`src/rtl/iram_loader_if.sv`:
```
// Signal bundle between the monitor loader and its UART byte streams,
// the instruction RAM monitor port and the CPU start controls.
interface iram_loader_if;
  logic [7:0]  rx_data;
  logic        rx_valid;
  logic [7:0]  tx_data;
  logic        tx_valid;
  logic        tx_ready;
  logic [11:0] i_ram_wadr;
  logic [31:0] i_ram_wdata;
  logic        i_ram_wen;
  logic [11:0] i_ram_radr;
  logic [31:0] i_ram_rdata;
  logic        i_read_sel;
  logic        cpu_start;
  logic [29:0] start_adr;
  logic        busy;

  modport master (
    input  rx_data, rx_valid, tx_ready, i_ram_rdata,
    output tx_data, tx_valid, i_ram_wadr, i_ram_wdata, i_ram_wen,
           i_ram_radr, i_read_sel, cpu_start, start_adr, busy
  );

  modport slave (
    output rx_data, rx_valid, tx_ready, i_ram_rdata,
    input  tx_data, tx_valid, i_ram_wadr, i_ram_wdata, i_ram_wen,
           i_ram_radr, i_read_sel, cpu_start, start_adr, busy
  );
endinterface

```
`src/rtl/iram_loader.sv`:
```
// Byte-stream command decoder that writes, reads back and launches code in
// the CPU instruction RAM ('W' write, 'R' read, 'G' go).
module iram_loader (
  input  logic          clk,
  input  logic          rst,
  iram_loader_if.master bus
);
  typedef enum logic [3:0] {
    S_IDLE, S_ADR0, S_ADR1, S_CNT0, S_CNT1, S_WDAT,
    S_RADR, S_RLAT, S_RSEND, S_GADR, S_GO
  } state_e;

  state_e      state_q, state_d;
  logic        is_read_q, is_read_d;
  logic [11:0] adr_q, adr_d;
  logic [12:0] cnt_q, cnt_d;
  logic [1:0]  idx_q, idx_d;
  logic [31:0] word_q, word_d;
  logic [7:0]  tx_data_q, tx_data_d;
  logic        tx_valid_q, tx_valid_d;
  logic [11:0] wadr_q, wadr_d;
  logic [31:0] wdata_q, wdata_d;
  logic        wen_q, wen_d;
  logic [11:0] radr_q, radr_d;
  logic        read_sel_q, read_sel_d;
  logic        cpu_start_q, cpu_start_d;
  logic [29:0] start_adr_q, start_adr_d;
  logic        busy_q;

  logic [31:0] shift_word_s;
  logic [12:0] cnt_field_s;
  logic        last_word_s;

  // Bytes arrive LSB first, so each new byte enters at the top and slides down.
  assign shift_word_s = {bus.rx_data, word_q[31:8]};
  assign cnt_field_s  = {bus.rx_data[4:0], cnt_q[7:0]};
  assign last_word_s  = (cnt_q == 13'd1);

  // Next-state and output decode.
  always_comb begin
    state_d     = state_q;
    is_read_d   = is_read_q;
    adr_d       = adr_q;
    cnt_d       = cnt_q;
    idx_d       = idx_q;
    word_d      = word_q;
    tx_data_d   = tx_data_q;
    tx_valid_d  = tx_valid_q;
    wadr_d      = wadr_q;
    wdata_d     = wdata_q;
    wen_d       = 1'b0;
    radr_d      = radr_q;
    read_sel_d  = read_sel_q;
    cpu_start_d = 1'b0;
    start_adr_d = start_adr_q;
    case (state_q)
      S_IDLE: begin
        if (bus.rx_valid) begin
          idx_d = 2'd0;
          if (bus.rx_data == 8'h57 || bus.rx_data == 8'h52) begin
            state_d   = S_ADR0;
            is_read_d = (bus.rx_data == 8'h52);
          end else if (bus.rx_data == 8'h47) begin
            state_d = S_GADR;
          end else begin
            state_d = S_IDLE;
          end
        end else begin
          state_d = S_IDLE;
        end
      end
      S_ADR0: begin
        if (bus.rx_valid) begin
          adr_d[7:0] = bus.rx_data;
          state_d    = S_ADR1;
        end else begin
          state_d = S_ADR0;
        end
      end
      S_ADR1: begin
        if (bus.rx_valid) begin
          adr_d[11:8] = bus.rx_data[3:0];
          state_d     = S_CNT0;
        end else begin
          state_d = S_ADR1;
        end
      end
      S_CNT0: begin
        if (bus.rx_valid) begin
          cnt_d   = {5'd0, bus.rx_data};
          state_d = S_CNT1;
        end else begin
          state_d = S_CNT0;
        end
      end
      S_CNT1: begin
        if (bus.rx_valid) begin
          cnt_d = (cnt_field_s == 13'd0) ? 13'h1000 : cnt_field_s;
          idx_d = 2'd0;
          if (is_read_q) begin
            state_d    = S_RADR;
            read_sel_d = 1'b1;
            radr_d     = adr_q;
          end else begin
            state_d = S_WDAT;
          end
        end else begin
          state_d = S_CNT1;
        end
      end
      S_WDAT: begin
        if (bus.rx_valid) begin
          word_d = shift_word_s;
          idx_d  = idx_q + 2'd1;
          if (idx_q == 2'd3) begin
            wen_d   = 1'b1;
            wadr_d  = adr_q;
            wdata_d = shift_word_s;
            adr_d   = adr_q + 12'd1;
            cnt_d   = cnt_q - 13'd1;
            state_d = last_word_s ? S_IDLE : S_WDAT;
          end else begin
            state_d = S_WDAT;
          end
        end else begin
          state_d = S_WDAT;
        end
      end
      S_RADR: begin
        state_d = S_RLAT;
      end
      S_RLAT: begin
        word_d     = bus.i_ram_rdata;
        tx_data_d  = bus.i_ram_rdata[7:0];
        tx_valid_d = 1'b1;
        idx_d      = 2'd0;
        state_d    = S_RSEND;
      end
      S_RSEND: begin
        if (tx_valid_q && bus.tx_ready) begin
          idx_d = idx_q + 2'd1;
          if (idx_q == 2'd3) begin
            tx_valid_d = 1'b0;
            adr_d      = adr_q + 12'd1;
            cnt_d      = cnt_q - 13'd1;
            if (last_word_s) begin
              read_sel_d = 1'b0;
              state_d    = S_IDLE;
            end else begin
              radr_d  = adr_q + 12'd1;
              state_d = S_RADR;
            end
          end else begin
            word_d    = {8'd0, word_q[31:8]};
            tx_data_d = word_q[15:8];
            state_d   = S_RSEND;
          end
        end else begin
          state_d = S_RSEND;
        end
      end
      S_GADR: begin
        if (bus.rx_valid) begin
          word_d = shift_word_s;
          idx_d  = idx_q + 2'd1;
          if (idx_q == 2'd3) begin
            start_adr_d = shift_word_s[31:2];
            cpu_start_d = 1'b1;
            state_d     = S_GO;
          end else begin
            state_d = S_GADR;
          end
        end else begin
          state_d = S_GADR;
        end
      end
      S_GO: begin
        state_d = S_IDLE;
      end
      default: begin
        state_d = S_IDLE;
      end
    endcase
  end

  // State and registered-output update.
  always_ff @(posedge clk or posedge rst) begin
    if (rst) begin
      state_q     <= S_IDLE;
      is_read_q   <= 1'b0;
      adr_q       <= 12'd0;
      cnt_q       <= 13'd0;
      idx_q       <= 2'd0;
      word_q      <= 32'd0;
      tx_data_q   <= 8'd0;
      tx_valid_q  <= 1'b0;
      wadr_q      <= 12'd0;
      wdata_q     <= 32'd0;
      wen_q       <= 1'b0;
      radr_q      <= 12'd0;
      read_sel_q  <= 1'b0;
      cpu_start_q <= 1'b0;
      start_adr_q <= 30'd0;
      busy_q      <= 1'b0;
    end else begin
      state_q     <= state_d;
      is_read_q   <= is_read_d;
      adr_q       <= adr_d;
      cnt_q       <= cnt_d;
      idx_q       <= idx_d;
      word_q      <= word_d;
      tx_data_q   <= tx_data_d;
      tx_valid_q  <= tx_valid_d;
      wadr_q      <= wadr_d;
      wdata_q     <= wdata_d;
      wen_q       <= wen_d;
      radr_q      <= radr_d;
      read_sel_q  <= read_sel_d;
      cpu_start_q <= cpu_start_d;
      start_adr_q <= start_adr_d;
      busy_q      <= (state_d != S_IDLE);
    end
  end

  assign bus.tx_data     = tx_data_q;
  assign bus.tx_valid    = tx_valid_q;
  assign bus.i_ram_wadr  = wadr_q;
  assign bus.i_ram_wdata = wdata_q;
  assign bus.i_ram_wen   = wen_q;
  assign bus.i_ram_radr  = radr_q;
  assign bus.i_read_sel  = read_sel_q;
  assign bus.cpu_start   = cpu_start_q;
  assign bus.start_adr   = start_adr_q;
  assign bus.busy        = busy_q;
endmodule

```
`src/flat_wrapper.sv`:
```
// flat-port wrapper written by rule: the top's interface ports become plain ports
module iram_loader_flat 
  (clk, rst, bus_rx_data, bus_rx_valid, bus_tx_ready, bus_i_ram_rdata, bus_tx_data, bus_tx_valid, bus_i_ram_wadr, bus_i_ram_wdata, bus_i_ram_wen, bus_i_ram_radr, bus_i_read_sel, bus_cpu_start, bus_start_adr, bus_busy);
  iram_loader_if bus_i ();
  input  logic clk;
  input  logic rst;
  input wire logic [$bits(bus_i.rx_data)-1:0] bus_rx_data;
  input wire logic [$bits(bus_i.rx_valid)-1:0] bus_rx_valid;
  input wire logic [$bits(bus_i.tx_ready)-1:0] bus_tx_ready;
  input wire logic [$bits(bus_i.i_ram_rdata)-1:0] bus_i_ram_rdata;
  output wire logic [$bits(bus_i.tx_data)-1:0] bus_tx_data;
  output wire logic [$bits(bus_i.tx_valid)-1:0] bus_tx_valid;
  output wire logic [$bits(bus_i.i_ram_wadr)-1:0] bus_i_ram_wadr;
  output wire logic [$bits(bus_i.i_ram_wdata)-1:0] bus_i_ram_wdata;
  output wire logic [$bits(bus_i.i_ram_wen)-1:0] bus_i_ram_wen;
  output wire logic [$bits(bus_i.i_ram_radr)-1:0] bus_i_ram_radr;
  output wire logic [$bits(bus_i.i_read_sel)-1:0] bus_i_read_sel;
  output wire logic [$bits(bus_i.cpu_start)-1:0] bus_cpu_start;
  output wire logic [$bits(bus_i.start_adr)-1:0] bus_start_adr;
  output wire logic [$bits(bus_i.busy)-1:0] bus_busy;
  assign bus_i.rx_data = bus_rx_data;
  assign bus_i.rx_valid = bus_rx_valid;
  assign bus_i.tx_ready = bus_tx_ready;
  assign bus_i.i_ram_rdata = bus_i_ram_rdata;
  assign bus_tx_data = bus_i.tx_data;
  assign bus_tx_valid = bus_i.tx_valid;
  assign bus_i_ram_wadr = bus_i.i_ram_wadr;
  assign bus_i_ram_wdata = bus_i.i_ram_wdata;
  assign bus_i_ram_wen = bus_i.i_ram_wen;
  assign bus_i_ram_radr = bus_i.i_ram_radr;
  assign bus_i_read_sel = bus_i.i_read_sel;
  assign bus_cpu_start = bus_i.cpu_start;
  assign bus_start_adr = bus_i.start_adr;
  assign bus_busy = bus_i.busy;
  iram_loader u_core (.clk(clk), .rst(rst), .bus(bus_i));
endmodule
```
`config.mk`:
```
export PLATFORM = asap7
export DESIGN_NAME = iram_loader_flat
export DESIGN_NICKNAME = d
export VERILOG_FILES = /design/src/rtl/iram_loader_if.sv /design/src/rtl/iram_loader.sv /design/src/flat_wrapper.sv
export SDC_FILE = /design/constraint.sdc
export NUM_CORES = 1
export LEC_CHECK = 0
export ABC_AREA = 0
export BUFFER_PORTS_ARGS = -buffer_cell BUFx2_ASAP7_75t_R
export CAP_MARGIN = 20
export CORE_MARGIN = 0.75
export CORE_UTILIZATION = 30
export CORNER = BC
export CTS_CLUSTER_SIZE = 10
export DETAILED_ROUTE_END_ITERATION = 8
export GPL_TIMING_DRIVEN = 1
export PLACE_DENSITY = 0.56
export SETUP_SLACK_MARGIN = 50.0
export SLEW_MARGIN = 20
export SYNTH_ARGS = -nofsm -noshare
export SYNTH_HDL_FRONTEND = slang
export SYNTH_SLANG_ARGS = --single-unit
```
`constraint.sdc`:
```
# times in ps, capacitances in fF
create_clock -name clk -period 915 [get_ports clk]
set_clock_uncertainty 5 [all_clocks]
set_input_delay 228.75 -clock clk [delete_from_list [all_inputs] [get_ports clk]]
set_output_delay 228.75 -clock clk [all_outputs]
set_load 1 [all_outputs]
```
* After elaboration in Yosys (flattened, before gate mapping) *
Cells that the tools add are included.

storage, ports and cells
  memories = 0
  bits in latches = 0
  bits in read-only memories = 0
  word-level logic and storage cells = 137
  output and inout bits = 99
  register bits after elaboration = 163
  RAM bits = 0
  input port bits = 44

operators by class
  multiply operators = 0
  shift-type cells = 0
  add/subtract/negate cells = 3
  divide/modulo/power cells = 0
  equality and inequality tests = 28
  multiplexer cells = 61
  order comparisons = 0
  bitwise gates (word level) = 0
  reduce and logical (&&, ||, !) cells = 27

operator list
  operator                                                                  number
  12-bit two-way mux                                                        8
  32-bit two-way mux                                                        3
  32-bit case mux with 3 select lines                                       1
  13-bit two-way mux                                                        6
  13-bit case mux with 4 select lines                                       1
  4-bit case mux with 10 select lines                                       1
  4-bit two-way mux                                                         8
  8-bit by 7-bit == test with 1-bit output (second input constant)          3
  8-bit two-way mux                                                         3
  12-bit case mux with 2 select lines                                       1
  8-bit case mux with 3 select lines                                        1
  6-bit AND reduction                                                       3
  4-bit by 3-bit == test with 1-bit output (second input constant)          4
  2-bit two-way mux                                                         8
  8-bit case mux with 2 select lines                                        1
  4-bit AND reduction                                                       4
  3-bit AND reduction                                                       5
  2-bit by 1-bit inequality test with 1-bit output (second input constant)  7
  2-bit inequality test (second input constant)                             7
  13-bit by 1-bit == test with 1-bit output (second input constant)         1
  13-bit logical NOT                                                        1
  13-bit by 1-bit subtractor with 13-bit output (second input constant)     1
  12-bit by 1-bit adder with 12-bit output (second input constant)          1
  1-bit two-way mux                                                         12
  other kinds (17)                                                          28

* Depth between registers and ports, before layout *
Gate-level depths: netlist (run 1).

  word-level depth = 6
  gate-level depth with buffers = 8
  mapped depth without buffers = 6

* Worst setup path before layout (run 1) *
No wires, ideal clock.

  path kind = input port to flip-flop
  start point = input port bus_rx_data[2]
  end point = register u_core.cnt_q[5]
  stages = 8
  slack = 517.4 ps
  buffers on the path = 2
  data arrival time = 377.9 ps
  cell sequence = BUFx2 > NOR2x1 > AND5x1 > OR2x2 > OA211x2 > BUFx4f > OR2x2 > OA21x2

on the way
  word-level cells in the longest chain between the ends = 3

RTL lines
  what                                                        line                source
  start: declaration                                          flat_wrapper.sv:7   input wire logic [$bits(bus_i.rx_data)-1:0] bus_rx_data;
  13-bit logical NOT                                          iram_loader.sv:98   cnt_d = (cnt_field_s == 13'd0) ? 13'h1000 : cnt_field_s;
  2-bit by 1-bit inequality test with 1-bit output (no line)  --
  6-bit AND reduction (no line)                               --
  end signal: assignment                                      iram_loader.sv:209  cnt_q <= cnt_d;
  end: declaration                                            iram_loader.sv:16   logic [12:0] cnt_q, cnt_d;

No other way between the ends.
A chain may end at the register's enable or synchronous reset.

* Worst setup path in the final report (run 1) *
  start point = input port bus_rx_valid
  end point = register u_core.start_adr_q[13] (netlist: u_core.bus.start_adr[13])

on the way
  word-level cells in the longest chain between the ends = 1

RTL lines
  what                           line                source
  start: declaration             flat_wrapper.sv:8   input wire logic [$bits(bus_i.rx_valid)-1:0] bus_rx_valid;
  3-bit AND reduction (no line)  --
  end signal: assignment         iram_loader.sv:220  start_adr_q <= start_adr_d;
  end: declaration               iram_loader.sv:27   logic [29:0] start_adr_q, start_adr_d;

No other way between the ends.

==> flow_summary.json, run 1 <==
{
  "status": "complete, no violations",
  "cp.required_ps": 956,
  "core_region_area_um2": 401,
  "grt_pass1_wl_um": 4370,
  "grtUsageTotal": 0.0762,
  "drt-m2-wl_um": 1210,
  "dieArea_um2": 466,
  "ys_seq_area_frac": 0.485,
  "fin_setup_tns_ps": 0,
  "whs_ps": 33.7,
  "die_w_um": 21.6,
  "syn-cell-area_um2": 121,
  "critPathCaptureType": "flop",
  "power_density_nw_per_um2": 7220,
  "slew_viol_final": 0,
  "clockRootBuffer": "BUFx4",
  "fin_crit_sh": 0.610,
  "critPathLaunchType": "input port",
  "crit_path_max_incr_delay_ps": 122,
  "nets": 1173,
  "post_route_cells_drive_above_1_share": 0.308,
  "clock_sinks": 155,
  "num_vias": 9027,
  "htree_num_levels": 4,
  "synth_seq_cells": 155,
  "worst_ir_drop_vdd_mv": 1.72,
  "dp.cells": 1256,
  "firstDrtPassIters": 4,
  "chipHeight_um": 21.6,
  "ios": 143,
  "drc": 0,
  "power_leakage_uw": 0.0752,
  "hold_viol": 0,
  "yosysWarnings": 1,
  "grt_pass1_vias": 7881,
  "drt-initial-drc-count": 274,
  "period_needed_ps": 559,
  "cpMaxStageDelayCell": "INVx1",
  "dp_hpwl_um": 2050,
  "critical-path-top-delay-family": "simple AND/OR/NAND/NOR gates",
  "holdBufCountCts": 0,
  "start_util": 0.302,
  "clkTransAtPathRegs_ps": 12,
  "cts_tree": "done",
  "post_cts_resized": 0,
  "port_buffers": 142,
  "cts-buffers-inserted": 17,
  "clk_latency_ps": 66,
  "place.gp.congestion": 0.549,
  "wl_m3_um": 1390,
  "cts_setup_buffers": 0,
  "finish.instance_area_um2": 145,
  "grt_overflow": 0,
  "final-setup-viol-count": 0,
  "hold_class": "flop to flop",
  "clock.fmax_ghz": 1.79,
  "path_max_fanout": 34,
  "maxSlewHeadroom": 0.313,
  "maxCapViolations": 0,
  "synth_cell_types": 37,
  "path_class": "input port to flop",
  "grt_max_degree": 93,
  "area_growth_pct": 19.6,
  "syn_inst": 866,
  "m4_length_um": 257,
  "path_buf_inv": 2,
  "critPathArrivalTime_ps": 600,
  "postRouteAntennaNets": 0,
  "fin_util": 0.361,
  "placed_cell_area_um2": 138,
  "drt-total-wl_um": 2940,
  "viasPerCell": 7.00,
  "rsz0062_at_grt": "false",
  "rows": 74,
  "instances_no_fill": 1290,
  "reg2reg_slack_ps": 478,
  "crit_chain": "BUFx2, NAND2x2, OR4x1, INVx1, NAND2x1, OA21x2",
  "synth_area_per_cell_um2": 0.140,
  "post_drt_wl_per_cell_um": 2.28,
  "worstMarginPinSlew_ps": 220,
  "antenna_cells": 0,
  "clock_path_buffers": 2
}
state kept, by name, summed over array words and instances, names as in the netlist, 4 cells and up:
register / count
u_core.bus.i_ram_wdata: 32
u_core.bus.start_adr: 30
u_core.word_q: 24
u_core.cnt_q: 13
u_core.adr_q: 12
u_core.bus.i_ram_radr: 12
u_core.bus.i_ram_wadr: 12
u_core.bus.tx_data: 8
u_core.state_q: 4
worst paths after layout:
| kind | start | endpoint | cells past startpoint |
|---|---|---|---|
| min in group asynchronous | rst | u_core.bus.i_ram_wen | 2 |
| worst min register to register | u_core.bus.i_read_sel | u_core.bus.i_read_sel | 1 |
| worst max register to register | u_core.idx_q[1] | u_core.bus.start_adr[13] | 6 |
| max in group asynchronous | rst | u_core.bus.i_ram_wadr[4] | 3 |
| worst min-delay path | u_core.bus.i_read_sel | u_core.bus.i_read_sel | 1 |
| worst max-delay path | bus_rx_valid | u_core.bus.start_adr[13] | 6 |
layout by cell type (no fill, tap or decap), drive strengths merged:
cell and count:
INV 148, NAND3 1, AOI21 29, DFFASRHQN 155, OR4 7, OAI22 4
OR5 1, OA21 103, XNOR2 12, AO221 10, NOR2 36, OR2 8
OA22 2, AO22 8, OR3 42, OAI21 11, NAND2 84, AO33 1
AND2 20, AO32 14, AOI22 4, AND5 3, AO21 58, BUF 167
AND4 11, AND3 25, OA211 20, CKINVDC 3, TIEHI 155
Yosys cell counts:
master,count,area (um2)
OR3x1,40,3.50
AOI22x1,4,0.583
AND5x1,3,0.350
BUFx3,15,1.31
OAI21x1,11,1.28
OA21x2,103,10.5
INVx2,2,0.117
OR4x1,7,0.714
AND2x4,1,0.146
NAND3x1,1,0.160
AO33x2,1,0.146
OA22x2,2,0.292
OR3x2,2,0.204
INVx1,138,6.04
AND2x2,19,1.66
NAND2x2,2,0.292
XNOR2x2,11,1.76
AO21x1,58,5.07
AO221x1,10,1.46
NOR2x2,1,0.146
OR5x1,1,0.117
AND3x1,25,2.19
DFFASRHQNx1,155,58.8
AO22x1,8,1.05
BUFx6f,1,0.146
AO32x1,14,1.63
NAND2x1,82,7.17
TIEHIx1,1,0.0437
OR2x2,8,0.700
BUFx4f,1,0.117
AND4x1,11,1.12
OAI22x1,4,0.583
NOR2x1,35,3.06
AOI21x1,29,3.38
XNOR2x1,1,0.175
OA211x2,20,2.33
BUFx2,39,2.84
layout make-up:
type                    count  area (um2)
multi-input cells         514        51.9
well taps                 148        4.32
fillers                  2008         256
tie cells                 155        6.78
flip-flops and latches    155        58.8
inverters                 140        6.18
repair buffers            146        11.0
clock inverters            11        1.78
clock buffers              21        4.18
power by group:
part | internal [uW] | switching [uW]
registers | 327 | 83.2
logic | 191 | 195
clock network | 137 | 113
total | 655 | 391
kinds of logic (layout without fill, tap and decap cells):
logic type,Yosys count,after routing,share of synthesized area
AO/OA/AOI/OAI,264,264,0.234
XOR/XNOR,12,12,0.0160
buffers and inverters,196,318,0.0872
flip-flops,155,155,0.485
other,1,155,0.000361
AND/OR/NAND/NOR,238,238,0.178
stage by stage:
| stage | power (uW) | setup WS [ps] |
|---|---|---|
| after floorplan | 726 | 391 |
| after global placement | 796 | 297 |
| after detailed placement | 799 | 294 |
| after CTS | 1050 | 359 |
| after global routing | 1080 | 343 |
| final | 1050 | 356 |
per-layer routing:
| metal | track usage | share of wire |
|---|---|---|
| M5 | 0.0185 | 0.026 |
| M6 | 0 | 0 |
| M2 | 0.186 | 0.41 |
| M4 | 0.0257 | 0.088 |
| M7 | 0 | 0 |
| M3 | 0.145 | 0.47 |
Note: power is estimated with default switching activity, not from simulation.
==> inputs of run 2 (changes only) <==
==> constraint.sdc (replaced) <==
# times in ps, capacitances in fF
create_clock -name clk -period 580 [get_ports clk]
set_clock_uncertainty 5 [all_clocks]
set_input_delay 145 -clock clk [delete_from_list [all_inputs] [get_ports clk]]
set_output_delay 145 -clock clk [all_outputs]
set_load 1 [all_outputs]
==> run 2 against run 1 <==
Power up 57%. Worst setup slack worse by 150 ps. Wire length down 0.44%. Sequential power up 58%. Register-to-register slack worse by 270 ps. Cell area up 0.32%. Non-clock buffer count up 5. Combinational power up 57%. Via count down 1.6%. Flip-flop and latch count unchanged.
==> flow_summary.json, run 2 (synthesis gave the netlist of run 1 again) <==
{
  "post_cts_resized": 0,
  "rsz0062_at_grt": "false",
  "power_frac_clock": 0.235,
  "maxSlewHeadroom": 0.456,
  "htree_num_levels": 4,
  "cts_setup_buffers": 0,
  "multi_input_area_um2": 51.9,
  "wl_m3_um": 1420,
  "netSwitchingFraction": 0.371,
  "postRouteAntennaNets": 0,
  "path_max_fanout": 36,
  "reg2reg_slack_ps": 211,
  "grt_pass1_vias": 7885,
  "grt_pass1_wl_um": 4410,
  "hold_path_end": "u_core.bus.i_read_sel",
  "min_from": "u_core.bus.i_read_sel",
  "num_vias": 8882,
  "grt_max_degree": 65,
  "hold_viol": 0,
  "post_route_cells_drive_above_1_share": 0.311,
  "viasPerCell": 6.86,
  "largest_register_ffs": 32,
  "instances_no_fill": 1295,
  "area.sequential_um2": 58.8,
  "p_seq_frac": 0.395,
  "firstDrtPassIters": 4,
  "critPathArrivalTime_ps": 421,
  "p_switching_uw": 609,
  "core_region_area_um2": 401,
  "critPathCaptureType": "flop",
  "hold_depth": 1,
  "place.gp.congestion": 0.554,
  "post_drt_wl_per_cell_um": 2.26,
  "power_leakage_uw": 0.0757,
  "drt-initial-drc-count": 209,
  "clock.fmax_ghz": 2.71,
  "clockRootBuffer": "BUFx4",
  "fin_crit_sh": 0.636,
  "chipHeight_um": 21.6,
  "layout_common_cells": "DFFASRHQNx1 (155), TIEHIx1 (155), BUFx2 (144)",
  "clock_path_buffers": 2,
  "ios": 143,
  "holdBufCountCts": 0,
  "fin_setup_tns_ps": 0,
  "clkTransAtPathRegs_ps": 13,
  "dp.cells": 1261,
  "clock_sinks": 155,
  "slew_viol_final": 0,
  "port_buffers": 142,
  "crit_path_max_incr_delay_ps": 73,
  "cp.required_ps": 632,
  "worstMarginPinSlew_ps": 174,
  "drt-total-wl_um": 2920,
  "period_needed_ps": 369,
  "drt-m2-wl_um": 1200,
  "final-setup-viol-count": 0,
  "timing.rr.end": "u_core.adr_q[0]",
  "die_w_um": 21.6,
  "rows": 74,
  "fillCellCount": 2026,
  "cts_tree": "done",
  "critPathLaunchType": "flop",
  "r2r-start": "u_core.state_q[2]",
  "clk_latency_ps": 65,
  "path_class": "flop to flop",
  "crit_chain": "INVx1, OR3x2, NAND2x2, OAI21x1, OR3x1, OA211x2",
  "m4_length_um": 229,
  "worst_ir_drop_vdd_mv": 2.44,
  "nets": 1178,
  "dieArea_um2": 466,
  "fin_util": 0.362,
  "hold_class": "flop to flop",
  "grtUsageTotal": 0.0769,
  "pwr-share-comb": 0.370,
  "power_density_nw_per_um2": 11300,
  "intPower_uw": 1030,
  "area_growth_pct": 19.9,
  "antenna_cells": 0,
  "maxCapViolations": 0,
  "grt_overflow": 0,
  "cts-buffers-inserted": 17,
  "start_util": 0.302,
  "r2r_cells": 6,
  "cpMaxStageDelayCell": "NAND2x2",
  "dp_hpwl_um": 2080,
  "drc": 0,
  "status": "complete, no violations"
}
-- run 2: cell types whose count changed in the layout (fill, tap and decap cells not counted), sizes merged --
cell	before	now
INV	148	146
BUF	167	174
-- run 2: layout make-up --
class	count	area share
clock buffers	23	0.0294
clock inverters	9	0.0106
repair buffers	151	0.0800
tie cells	155	0.0466
multi-input cells	514	0.357
inverters	140	0.0425
well taps	148	0.0297
flip-flops and latches	155	0.404
-- run 2: worst max-delay path: cells and delay by family (launching register included) --
kind	cells	cell delay, ps
DFF	1	69
buffers and inverters	1	28
and+or+nand+nor	3	170
AOI/OAI and AO/OA	2	71
-- run 2: worst max-delay path by stage --
stage,cells past startpoint,slack (ps),start,to
finish,6,211,u_core.state_q[2],u_core.adr_q[0]
global route,6,198,u_core.state_q[2],u_core.adr_q[0]
CTS,6,219,u_core.state_q[2],u_core.adr_q[0]
detailed placement,7,198,bus_rx_valid,u_core.bus.busy
global placement,7,198,bus_rx_valid,u_core.bus.busy
floorplan,1,139,rst,u_core.adr_q[0]
-- run 2: through the flow --
stage	setup slack [ps]	instance area (um2)	hold slack, ps	power, uW
3_5_place_dp	198	139	34.0	1260
6_report	211	145	33.8	1640
3_3_place_gp	198	139	33.5	1260
2_1_floorplan	139	128	32.0	1150
4_1_cts	219	145	34.2	1650
5_1_grt	198	145	34.4	1700
-- run 2: routing by layer --
layer | global-route usage | part of all wire
M5 | 0.0199 | 0.026
M2 | 0.188 | 0.41
M7 | 0 | 0
M6 | 0 | 0
M3 | 0.149 | 0.48
M4 | 0.0197 | 0.078
-- run 2: power by group through the flow --
| stage | logic, uW | registers, uW | clock network (uW) |
|---|---|---|---|
| 2_1_floorplan | 525 | 621 | 0 |
| 3_3_place_gp | 602 | 654 | 0 |
| 3_5_place_dp | 606 | 655 | 0 |
| 4_1_cts | 608 | 647 | 393 |
| 5_1_grt | 637 | 656 | 406 |
| 6_report | 607 | 648 | 385 |
==> inputs of run 3 (changes only) <==
==> constraint.sdc (replaced) <==
# times in ps, capacitances in fF
create_clock -name clk -period 347 [get_ports clk]
set_clock_uncertainty 5 [all_clocks]
set_input_delay 86.75 -clock clk [delete_from_list [all_inputs] [get_ports clk]]
set_output_delay 86.75 -clock clk [all_outputs]
set_load 1 [all_outputs]
==> run 3 against run 2 <==
Clock-buffer cell count fell by 2. Global-route usage fell by 0.075 points. Cell area rose by 0.15%. Flip-flop and latch count did not move. Utilization rose by 0.054 points. Wire length rose by 1.4%. Worst setup slack got worse by 150 ps. Final cell count rose by 1.0%. Critical path depth did not move. Clock power rose by 59%. Sequential power rose by 64%. Largest cell class unchanged.
==> flow_summary.json, run 3 (synthesis gave the netlist of run 1 again) <==
{
  "drc": 0,
  "cp.required_ps": 390,
  "dp.cells": 1274,
  "htree_num_levels": 4,
  "dp_hpwl_um": 2150,
  "path_max_fanout": 24,
  "layout_common_cells": "DFFASRHQNx1 (155), TIEHIx1 (155), BUFx2 (144)",
  "p_switching_uw": 1030,
  "start_util": 0.302,
  "instances_no_fill": 1308,
  "m4_length_um": 270,
  "final-setup-viol-count": 0,
  "nets": 1191,
  "clock_path_buffers": 2,
  "critPathLaunchType": "flop",
  "die_w_um": 21.6,
  "hold_class": "flop to flop",
  "grt_pass1_wl_um": 4360,
  "path_class": "flop to flop",
  "area_growth_pct": 20.1,
  "fin_crit_sh": 0.815,
  "grtUsageTotal": 0.0761,
  "place.gp.congestion": 0.576,
  "clkTransAtPathRegs_ps": 14,
  "clk_latency_ps": 65,
  "drt-m2-wl_um": 1210,
  "drt-initial-drc-count": 258,
  "firstDrtPassIters": 3,
  "crit_chain": "INVx2, OR4x1, OA22x2, AND4x2, OA211x2, AOI21x1",
  "worstMarginPinSlew_ps": 149,
  "r2r_cells": 6,
  "finalPower_uw": 2730,
  "port_buffers": 142,
  "cpMaxStageDelayCell": "OR4x1",
  "grt_max_degree": 65,
  "r2r-start": "u_core.state_q[1]",
  "power_density_nw_per_um2": 18700,
  "rows": 74,
  "core_region_area_um2": 401,
  "power_leakage_uw": 0.0768,
  "clockRootBuffer": "BUFx4",
  "critPathCaptureType": "flop",
  "cts-buffers-inserted": 17,
  "clock_sinks": 155,
  "status": "complete, no violations",
  "cts_tree": "done",
  "critPathArrivalTime_ps": 326,
  "min_from": "u_core.bus.i_ram_radr[1]",
  "postRouteAntennaNets": 0,
  "pwr-share-comb": 0.385,
  "chipHeight_um": 21.6,
  "num_vias": 8983,
  "fin_util": 0.363,
  "wl_m3_um": 1410,
  "post_drt_wl_per_cell_um": 2.26,
  "hold_depth": 1,
  "rsz0062_at_grt": "false",
  "path_buf_inv": 1,
  "fillCellCount": 1957,
  "largest_register_ffs": 32,
  "critical-path-top-delay-family": "simple AND/OR/NAND/NOR gates",
  "grt_overflow": 0,
  "clock.fmax_ghz": 3.54,
  "slew_viol_final": 0,
  "maxSlewHeadroom": 0.535,
  "cp-startpoint": "u_core.state_q[1]",
  "grt_pass1_vias": 7738,
  "intPower_uw": 1700,
  "ios": 143,
  "antenna_cells": 0,
  "period_needed_ps": 283,
  "worst_ir_drop_vdd_mv": 4.42,
  "dieArea_um2": 466,
  "viasPerCell": 6.87,
  "critical_path_depth": 6,
  "power_frac_clock": 0.225,
  "drt-total-wl_um": 2960,
  "post_route_cells_drive_above_1_share": 0.320,
  "maxCapViolations": 0,
  "p_seq_frac": 0.390,
  "netSwitchingFraction": 0.376,
  "finish.instance_area_um2": 146,
  "placed_cell_area_um2": 140,
  "hold_viol": 0,
  "crit_path_max_incr_delay_ps": 62,
  "fin_setup_tns_ps": 0
}
==> run 3: cell count changes in the layout (fill, tap and decap cells not counted), moves of 2 or more <==
cell | previous run | this run
BUFx6f | 2 | 5
BUFx3 | 5 | 17
INVx5 | 2 | 4
BUFx12 | 2 | 0
INVx3 | 1 | 3
==> run 3: worst paths after layout <==
kind                                       endpoint  slack (ps)
setup / recovery                   u_core.word_q[9]          64
hold / removal             u_core.bus.i_ram_radr[1]          35
setup reg to reg                   u_core.word_q[9]          64
hold reg to reg            u_core.bus.i_ram_radr[1]          35
max in group asynchronous       u_core.bus.tx_valid         198
min in group asynchronous      u_core.bus.i_ram_wen          37
==> run 3: layout make-up <==
class                      instances  area [um2]  share of cell area
clock buffer                      21        3.86              0.0265
clock inverter                    11        1.22             0.00841
inverter                         140        6.18              0.0425
multi-input combinational        514        51.9               0.356
sequential                       155        58.8               0.404
tap                              148        4.32              0.0296
tie                              155        6.78              0.0466
timing repair buffer             164        12.6              0.0863
==> run 3: power by group through the flow <==
stage	Combinational, uW	Sequential, uW	Clock (uW)
final	1050	1060	614
after global routing	1100	1080	644
after CTS	1050	1070	622
after detailed placement	1050	1080	0
after global placement	1040	1080	0
after floorplan	877	1030	0
==> run 3: repair_timing <==
action | in CTS | in global routing
hold endpoints to repair | 0 | 0
pin swaps | 0 | 1
resized for setup | 1 | 0
hold buffers | 0 | 0
endpoints found under the setup margin | 15 | 5
setup buffers | 0 | 2
==> run 3: per-stage QoR <==
stage	setup WS, ps	hold WS, ps
final	64.1	35.3
after global placement	50.2	35.6
after global routing	57.5	33.6
after CTS	55.9	35.8
after detailed placement	46.8	35.6
after floorplan	91.4	32.0
==> run 3: metal layers <==
metal	vias up	global-route usage	share of wire
M1	3286	-	-
M2	5084	0.186	0.41
M3	513	0.147	0.48
M4	100	0.0222	0.091
M5	0	0.0179	0.024
M6	0	0	0
M7	-	0	0
